## src/rtl/sipo_deser.sv

```systemverilog
// sipo_deser: serial-to-parallel deserializer with per-word bit order,
// valid/ready holding register and sticky overflow on dropped words.
module sipo_deser #(
    parameter int DW = 8,
    localparam int CW = $clog2(DW)
) (
    input  logic          clk,
    input  logic          rst,
    input  logic          clr,
    input  logic          enb,
    input  logic          inp,
    input  logic          msb_first,
    output logic [DW-1:0] out,
    output logic          out_vld,
    input  logic          out_rdy,
    output logic [CW-1:0] bit_cnt,
    output logic          ovf
);
    logic [DW-1:0] sr, sr_nxt;
    logic          ord, ord_eff, done, free;

    // the first bit of a word follows the live order input, later bits the latch
    always_comb begin
        ord_eff = (bit_cnt == '0) ? msb_first : ord;
        sr_nxt  = ord_eff ? {sr[DW-2:0], inp} : {inp, sr[DW-1:1]};
        done    = enb && (bit_cnt == CW'(DW - 1));
        free    = !out_vld || out_rdy;
    end

    always_ff @(posedge clk or negedge rst) begin
        if (!rst) begin
            sr      <= '0;
            bit_cnt <= '0;
            ord     <= 1'b0;
            out     <= '0;
            out_vld <= 1'b0;
            ovf     <= 1'b0;
        end else if (clr) begin
            sr      <= '0;
            bit_cnt <= '0;
            out     <= '0;
            out_vld <= 1'b0;
            ovf     <= 1'b0;
        end else begin
            if (enb) begin
                sr      <= sr_nxt;
                bit_cnt <= done ? '0 : bit_cnt + 1'b1;
                if (bit_cnt == '0)
                    ord <= msb_first;
            end
            // a completed word lands only if the holding register is free or being drained
            if (done && free) begin
                out     <= sr_nxt;
                out_vld <= 1'b1;
            end else if (done) begin
                ovf <= 1'b1;
            end else if (out_vld && out_rdy) begin
                out_vld <= 1'b0;
            end
        end
    end
endmodule

```

## config.mk

```make
export PLATFORM = ihp-sg13g2
export DESIGN_NAME = sipo_deser
export DESIGN_NICKNAME = d
export VERILOG_FILES = /design/src/rtl/sipo_deser.sv
export SDC_FILE = /design/constraint.sdc
export NUM_CORES = 1
export LEC_CHECK = 0
export BUFFER_PORTS_ARGS = -buffer_cell sg13g2_buf_4
export CORE_MARGIN = 20
export CORE_UTILIZATION = 56
export CTS_BUF_LIST = sg13g2_buf_16
export CTS_CLUSTER_DIAMETER = 100
export DETAILED_ROUTE_END_ITERATION = 7
export GPL_ROUTABILITY_DRIVEN = 0
export PLACE_DENSITY_LB_ADDON = 0.05
export REMOVE_ABC_BUFFERS = 1
export SLEW_MARGIN = 20
export SYNTH_ARGS = -nofsm -noshare
export SYNTH_HDL_FRONTEND = slang
export SYNTH_SLANG_ARGS = --single-unit
```

## constraint.sdc

```tcl
create_clock -name clk -period 1.3 [get_ports clk]
set_clock_uncertainty 0.15 [all_clocks]
set_input_delay 0 -clock clk [delete_from_list [all_inputs] [get_ports clk]]
set_output_delay 0 -clock clk [all_outputs]
set_load 0.005 [all_outputs]
```

-- Word-level counts from Yosys, hierarchy flattened
Cells that the tools add are included.
W data, S select, Z words.
- $add $sub $neg: 1
- eq/ne operators: 3
- mux-type cells: 16
- bitwise operators: 1
- reductions and logical operators: 13
- operators by type and width (cell ; count):
    $mux W8 ; 5
    $mux W3 ; 3
    $mux W1 ; 8
    $reduce_and A2 Y1 ; 3
    $reduce_bool A2 Y1 ; 3
    $add A3 B1 Y3 const B ; 1
    $eq A3 B3 Y1 const B ; 1
    $logic_and A1 B1 Y1 ; 3
    $logic_not A3 Y1 ; 1
    $ne A3 B2 Y1 const B ; 1
    $reduce_bool A3 Y1 ; 1
    $ne A2 B2 Y1 const B ; 1
    $logic_not A1 Y1 ; 1
    $logic_or A1 B1 Y1 ; 1
    $not A1 Y1 ; 1
- bits in registers: 22
- input bits: 7
- output and inout port bits: 13
- logic and storage cells: 40

-- Logic depth before layout (Yosys ltp)
Gate-level depths: netlist of the first run.
- depth in word-level cells: 5
- gate-level depth with buffers: 5

-- Worst setup path before layout of the first run
Ideal clock, no wire load.
- path kind: reg-to-reg
- start point: register bit_cnt[0]
- end point: register out[1]
- library setup time: 0.119 ns
- arrival: 0.849 ns
- required time: 1.031 ns
- setup slack: 0.182 ns
- stages on the path, launching flop included: 4
- path buffers: 0
- period minus slack after synthesis: 1.118 ns
- cell sequence: dfrbpq_1 nor3_2 mux2_2 a21o_1
- word-level cells in the longest chain between the ends: 5
- elaborated cells between the ends (all ways): 9
- classes of those cells: eq/ne (1); mux (4); reduce/logical (4)
- ends and longest elaborated chain (what ; RTL line ; RTL):
    start, declared ; 16 ; output logic [CW-1:0] bit_cnt,
    start signal, assigned ; 47 ; bit_cnt <= done ? '0 : bit_cnt + 1'b1;
    $logic_not A3 Y1 ; 24 ; ord_eff = (bit_cnt == '0) ? msb_first : ord;
    $mux W1 ; - ;
    $mux W8 ; 25 ; sr_nxt = ord_eff ? {sr[DW-2:0], inp} : {inp, sr[DW-1:1]};
    $mux W8 ; 52 ; if (done && free) begin
    $mux W8 ; 38 ; end else if (clr) begin
    end signal, assigned ; 53 ; out <= sr_nxt;
    end, declared ; 13 ; output logic [DW-1:0] out,
Parallel ways exist; a longest one is shown, timed or not. The select of a mux whose other input is x is not followed.
A chain may end at the register's enable or synchronous reset.

-- Worst setup path after layout of the first run
- start point: input msb_first
- end point: register sr[5]
- word-level cells in the longest chain between the ends: 4
- ends and longest elaborated chain (what ; RTL line ; RTL):
    start, declared ; 12 ; input logic msb_first,
    $mux W1 ; - ;
    $mux W8 ; 25 ;
    $mux W8 ; 45 ; if (enb) begin
    $mux W8 ; 38 ;
    end signal, assigned ; 46 ; sr <= sr_nxt;
    end, declared ; 19 ; logic [DW-1:0] sr, sr_nxt;
Every way passes these cells. The select of a mux whose other input is x is not followed.

==> results of run 1 <==
==> sequential cells by signal, indices dropped and copies added, names as in the netlist <==
register and flops:
ovf 1, out_vld 1, sr 8, bit_cnt 3
ord 1, out 8
==> metrics by stage <==
stage          power (mW)  setup WS, ns
2_1_floorplan        1.07         0.182
3_3_place_gp         1.13         0.140
3_5_place_dp         1.13         0.123
4_1_cts              1.90        0.0344
5_1_grt              1.95        0.0246
6_report             1.90        0.0612
==> cells in the final DEF (no fill, tap or decap) <==
master	n
xnor2_1	1
dfrbpq_1	22
nand2b_1	9
buf_4	19
a21o_1	16
dlygate4sd3_1	4
buf_8	1
and2_1	8
mux2_2	8
xor2_1	2
nor3_2	2
buf_1	8
nand4_1	1
buf_16	5
mux2_1	17
inv_1	2
and4_2	1
nand2_1	2
nor2_1	5
nor2b_1	2
buf_2	2
a21oi_1	10
nand3_1	1
==> area by class of cell <==
class / count / share of cell area
timing repair buffer: 34 / 0.154
clock buffer: 5 / 0.0795
clock inverter: 2 / 0.00381
multi-input combinational: 85 / 0.385
sequential: 22 / 0.378
==> worst min-delay path, cell delays in order <==
cell and delay (ns):
buf_4 0.08, nor2b_1 0.07, a21o_1 0.11
==> cells by family after synthesis <==
group / count (synthesis) / share of synthesized area
AND/OR/NAND/NOR: 31 / 0.131
buffers and inverters: 6 / 0.0220
flip-flops: 22 / 0.485
multiplexers: 25 / 0.210
AO/OA/AOI/OAI: 26 / 0.132
XOR/XNOR: 3 / 0.0196
==> final timing paths <==
check                                             from                endpoint  cells past startpoint
max in group asynchronous                          rst         ord$_DFFE_PN0P_                      3
worst max-delay path                         msb_first       sr[5]$_DFFE_PN0P_                      6
worst min register to register         ovf$_DFFE_PN0P_         ovf$_DFFE_PN0P_                      2
min in group asynchronous                          rst  bit_cnt[1]$_DFFE_PN0P_                      2
worst min-delay path                               clr       sr[7]$_DFFE_PN0P_                      3
worst max register to register  bit_cnt[0]$_DFFE_PN0P_       sr[5]$_DFFE_PN0P_                      4
==> power by group <==
group	internal (mW)	total (mW)	switching, mW
registers	0.944	0.962	0.0181
logic	0.108	0.168	0.0602
clock network	0.564	0.768	0.204
==> repair_timing <==
| item | 4_1_cts | 5_1_grt |
|---|---|---|
| setup buffers | 0 | 1 |
| hold buffers | 4 | 0 |
| endpoints found under the hold margin | 12 | 0 |
| setup endpoints to repair | 0 | 8 |
==> metal layers <==
layer   share of wire  vias to the layer above  wire [microns]  GRT usage
Metal2           0.57                      451            2350      0.154
Metal4          0.028                        0             115          0
Metal5              0                        -               0          0
Metal1              -                      487               -          -
Metal3           0.40                       22            1670     0.0759
==> flow_summary.ini, run 1 <==
[logic_synthesis]
syn_inst = 113
postSynthRegisterBits = 22
ys_warn_count = 1
synth_commonest_cells = 22 x dfrbpq_1, 17 x mux2_1, 16 x a21o_1
synth_seq_area_share = 0.485
synth_area_per_cell_sq_um = 19.7
ys_types = 18
synth_most_common_cell = dfrbpq_1
yosys.area.top_type = dfrbpq_1
netlist.area_leader.share = 0.485
synth-main-ff-cell = dfrbpq_1
ys_top_cells_by_area = dfrbpq_1 48%, mux2_1 14%, a21o_1 9.1%, mux2_2 7.2%, a21oi_1 4.1%
synthesis.area_sq_um = 2220

[floorplanning]
die-width_microns = 103
core_sq_um = 3540
io_pins = 20
fp.dieH_microns = 103
rows = 15
start_util = 0.629
n_tap_cell = 0
design.die.area_sq_um = 10600

[setup_path]
cp_max_fo = 6
worstSetupPathType = in -> reg
crit_family = buffers and inverters
cp_slowest_cell = dlygate4sd3_1
cp.arrival_ns = 1.10
cpPeakStageDelay_ns = 0.35
worstPathCellList = dlygate4sd3_1, buf_4, buf_1, mux2_1, mux2_2, a21o_1
cp-start-kind = input pin
r2r_setup_slack_ns = 0.10
critPathBufInv = 3
cp-end-kind = flop
required_ns = 1.16

[drt]
num_vias = 960
drt-pass1-iter-count = 4
wl_per_cell_microns = 27.9
routed_wl_microns = 4130
drt_iter0_drc = 61
drc_errors = 0
via_per_inst = 6.49
ant_nets = 0

[clock_tree]
cts-root-buf = buf_16
cts_resized = 0
path_clk_slew_ns = 0.02
clock-sinks = 22
cts_buffers = 5
clk_latency_ns = 0.13
clk_path_buf_depth = 2
cts_tree = done
htreeDepth = 2

[global_routing]
track_usage = 0.0548
grt_pass1_vias = 944
grt_pass1_wl_microns = 6450
grt_max_degree = 9
grt_antenna_before_repair = 0
grt_overflow = 0

[timing]
finalSetupTns_ns = 0
post-route-min-period_ns = 1.24
fin_crit_sh = 0.953
hold_ws_ns = 0.0148
tightest_slew_ns = 0.328
setup_viol = 0
fanout_violations = 0
finalHoldViolCount = 0
rsz0062_at_grt = no
timing.slew.headroom = 0.869
max_clock_freq_ghz = 0.807
maxSlewViolCount = 0

[cells_and_area]
utilization = 0.807
fin_nets = 155
num_antenna_cells = 0
fill_cells = 127
multi_input_area_sq_um = 1100
fin_area_sq_um = 2850
register_area_sq_um = 1080
syn_to_final_growth_pct = 28.3
drive_above_1_share = 0.257
fin_cells = 148

[place]
dpl_cell_area_sq_um = 2530
dp_cells = 136
io_buffers = 19
dpl.hpwl_microns = 2910

[pwr]
powerDensity_nw_per_um2 = 665
peakVddDrop_v = 0.00298
p_leak_nw = 70.9

[flow_run]
max_cap_violations = 0

[hold_path]
hold_path_class = in -> reg

[status]
outcome = finished clean
No activity file was read; power rests on OpenSTA's default activity.
==> run 2: changes to the inputs <==
Settings changed: ABC_AREA set to 1, CORE_AREA set to 20 20 83 86, CORE_MARGIN 20 to not set, CORE_UTILIZATION 56 to not set, DIE_AREA set to 0 0 103 106.
==> flow_summary.ini, run 2 <==
[cells_and_area]
multi_input_area_sq_um = 827
reg_top3 = out (8), sr (8), bit_cnt (3)
syn_to_final_growth_pct = 29.3
register_area_sq_um = 1080
fill_cells = 179
drive_above_1_share = 0.220
final_cell_mix = 41 x nand2_1, 35 x nand3_1, 22 x dfrbpq_1
fin_nets = 175
layout_commonest_cell = nand2_1
num_antenna_cells = 0

[global_routing]
grt_max_degree = 9
grt_pass1_vias = 1036
track_usage = 0.0533
grt_antenna_before_repair = 0
grt_pass1_wl_microns = 6300
grt_overflow = 0

[setup_path]
cp-end-kind = flop
cp_slowest_cell = dlygate4sd3_1
cp_max_fo = 8
worstSetupPathType = in -> reg
worstPathCellList = dlygate4sd3_1, buf_4, inv_1, nor3_2, nand2_2, nand2_2, buf_1, inv_4, nand2_1, nand2_1
cpPeakStageDelay_ns = 0.35
cp-start-kind = input pin
required_ns = 1.17
cp.arrival_ns = 1.04

[timing]
maxSlewViolCount = 0
setup_viol = 0
tightest_slew_ns = 0.250
max_clock_freq_ghz = 0.851
fin_ws_ns = 0.125
finalHoldViolCount = 0
fanout_violations = 0
finalSetupTns_ns = 0
post-route-min-period_ns = 1.18
rsz0062_at_grt = no
fin_crit_sh = 0.904
timing.slew.headroom = 0.900

[pwr]
p_leak_nw = 93.3
peakVddDrop_v = 0.00500
powerDensity_nw_per_um2 = 714

[logic_synthesis]
synth_area_per_cell_sq_um = 15.3
netlist.area_leader.share = 0.535
synth_commonest_cells = 41 x nand2_1, 35 x nand3_1, 22 x dfrbpq_1
synth_seq_area_share = 0.535
synthesis.area_sq_um = 2020
synth_most_common_cell = nand2_1
ys_types = 18
synth-main-ff-cell = dfrbpq_1
ys_warn_count = 1
yosys.area.top_type = dfrbpq_1
syn_inst = 132
ys_top_cells_by_area = dfrbpq_1 53%, nand3_1 16%, nand2_1 15%, nand2_2 3.2%, buf_4 2.2%
postSynthRegisterBits = 22

[floorplanning]
start_util = 0.534
fp.dieH_microns = 106
io_pins = 20
die-width_microns = 103
core_sq_um = 3770
design.die.area_sq_um = 10900
rows = 16
n_tap_cell = 0

[drt]
via_per_inst = 5.71
drt_iter0_drc = 41
num_vias = 959
routed_wl_microns = 3760
drc_errors = 0
wl_per_cell_microns = 22.4
drt-pass1-iter-count = 3
ant_nets = 0

[clock_tree]
clk_path_buf_depth = 2
cts_buffers = 5
cts_tree = done
htreeDepth = 2
clock-sinks = 22
cts-root-buf = buf_16
path_clk_slew_ns = 0.02
clk_latency_ns = 0.13

[place]
io_buffers = 19
dpl.hpwl_microns = 2870
place_ws_ns = 0.138

[flow_run]
max_cap_violations = 0

[hold_path]
hold_path_class = in -> reg

[status]
outcome = finished clean
## run 2: cell types whose count changed after synthesis, sizes merged, moves of 7 or more
cell    before  now
a21o        16    1
a21oi       10    2
and2         8    0
inv          0    9
mux2        25    0
nand2        2   47
nand2b       9    2
nand3        1   35
## run 2: critical path, delay by kind of cell
| family | cells | cell delay [ns] |
|---|---|---|
| buffers and inverters | 5 | 0.68 |
| and+or+nand+nor | 5 | 0.37 |
## run 2: cells by family after synthesis
group           count (synthesis)  share of synthesized area
flops                          22                      0.535
simple gates                   92                      0.386
buf+inv                        13                     0.0549
compound gates                  5                     0.0243
## run 2: power breakdown
| group | switching, mW | internal, mW | total (mW) |
|---|---|---|---|
| Sequential | 0.0120 | 0.948 | 0.960 |
| Clock | 0.213 | 0.564 | 0.777 |
| Combinational | 0.0743 | 0.0504 | 0.125 |
| Total | 0.299 | 1.56 | 1.86 |
## run 2: timing repair
action / in CTS / in global routing
hold buffers: 3 / 0
hold endpoints to repair: 11 / 0
setup buffers: 0 / 1
endpoints found under the setup margin: 0 / 6
gates resized for setup: 0 / 0
## run 2: cell type report
type                       count  area share
sequential                    22       0.413
timing repair buffer          33       0.156
clock buffer                   5      0.0870
multi-input combinational     97       0.317
clock inverter                 2     0.00418
inverter                       9      0.0223
## run 2: worst paths after layout
path | end | slack [ns] | cells past startpoint | start
setup reg to reg | sr[5]$_DFFE_PN0P_ | 0.15 | 7 | bit_cnt[0]$_DFFE_PN0P_
min in group asynchronous | sr[2]$_DFFE_PN0P_ | 0.30 | 2 | rst
max in group asynchronous | bit_cnt[0]$_DFFE_PN0P_ | 0.39 | 3 | rst
hold / removal | sr[7]$_DFFE_PN0P_ | 0.006 | 5 | inp
setup / recovery | out[3]$_DFFE_PN0P_ | 0.12 | 10 | enb
hold reg to reg | out[5]$_DFFE_PN0P_ | 0.14 | 2 | out[5]$_DFFE_PN0P_
## run 2: routing by layer
metal | vias to the layer above | GRT usage | wire length (microns)
Metal5 | - | 0 | 0
Metal4 | 0 | 0 | 57
Metal3 | 10 | 0.0810 | 1600
Metal2 | 427 | 0.141 | 2100
Metal1 | 522 | - | -
## run 2: per-stage QoR
step	cells	cell area [sq um]	hold slack (ns)	power, mW	util
after global placement	157	2310	0.00672	1.08	0.613
after global routing	168	2610	0.0429	1.92	0.691
after detailed placement	157	2310	0.00980	1.08	0.613
after floorplan	128	1960	-0.0973	1.02	-
after CTS	167	2600	0.000540	1.87	0.689
final	168	2610	0.00591	1.86	0.691
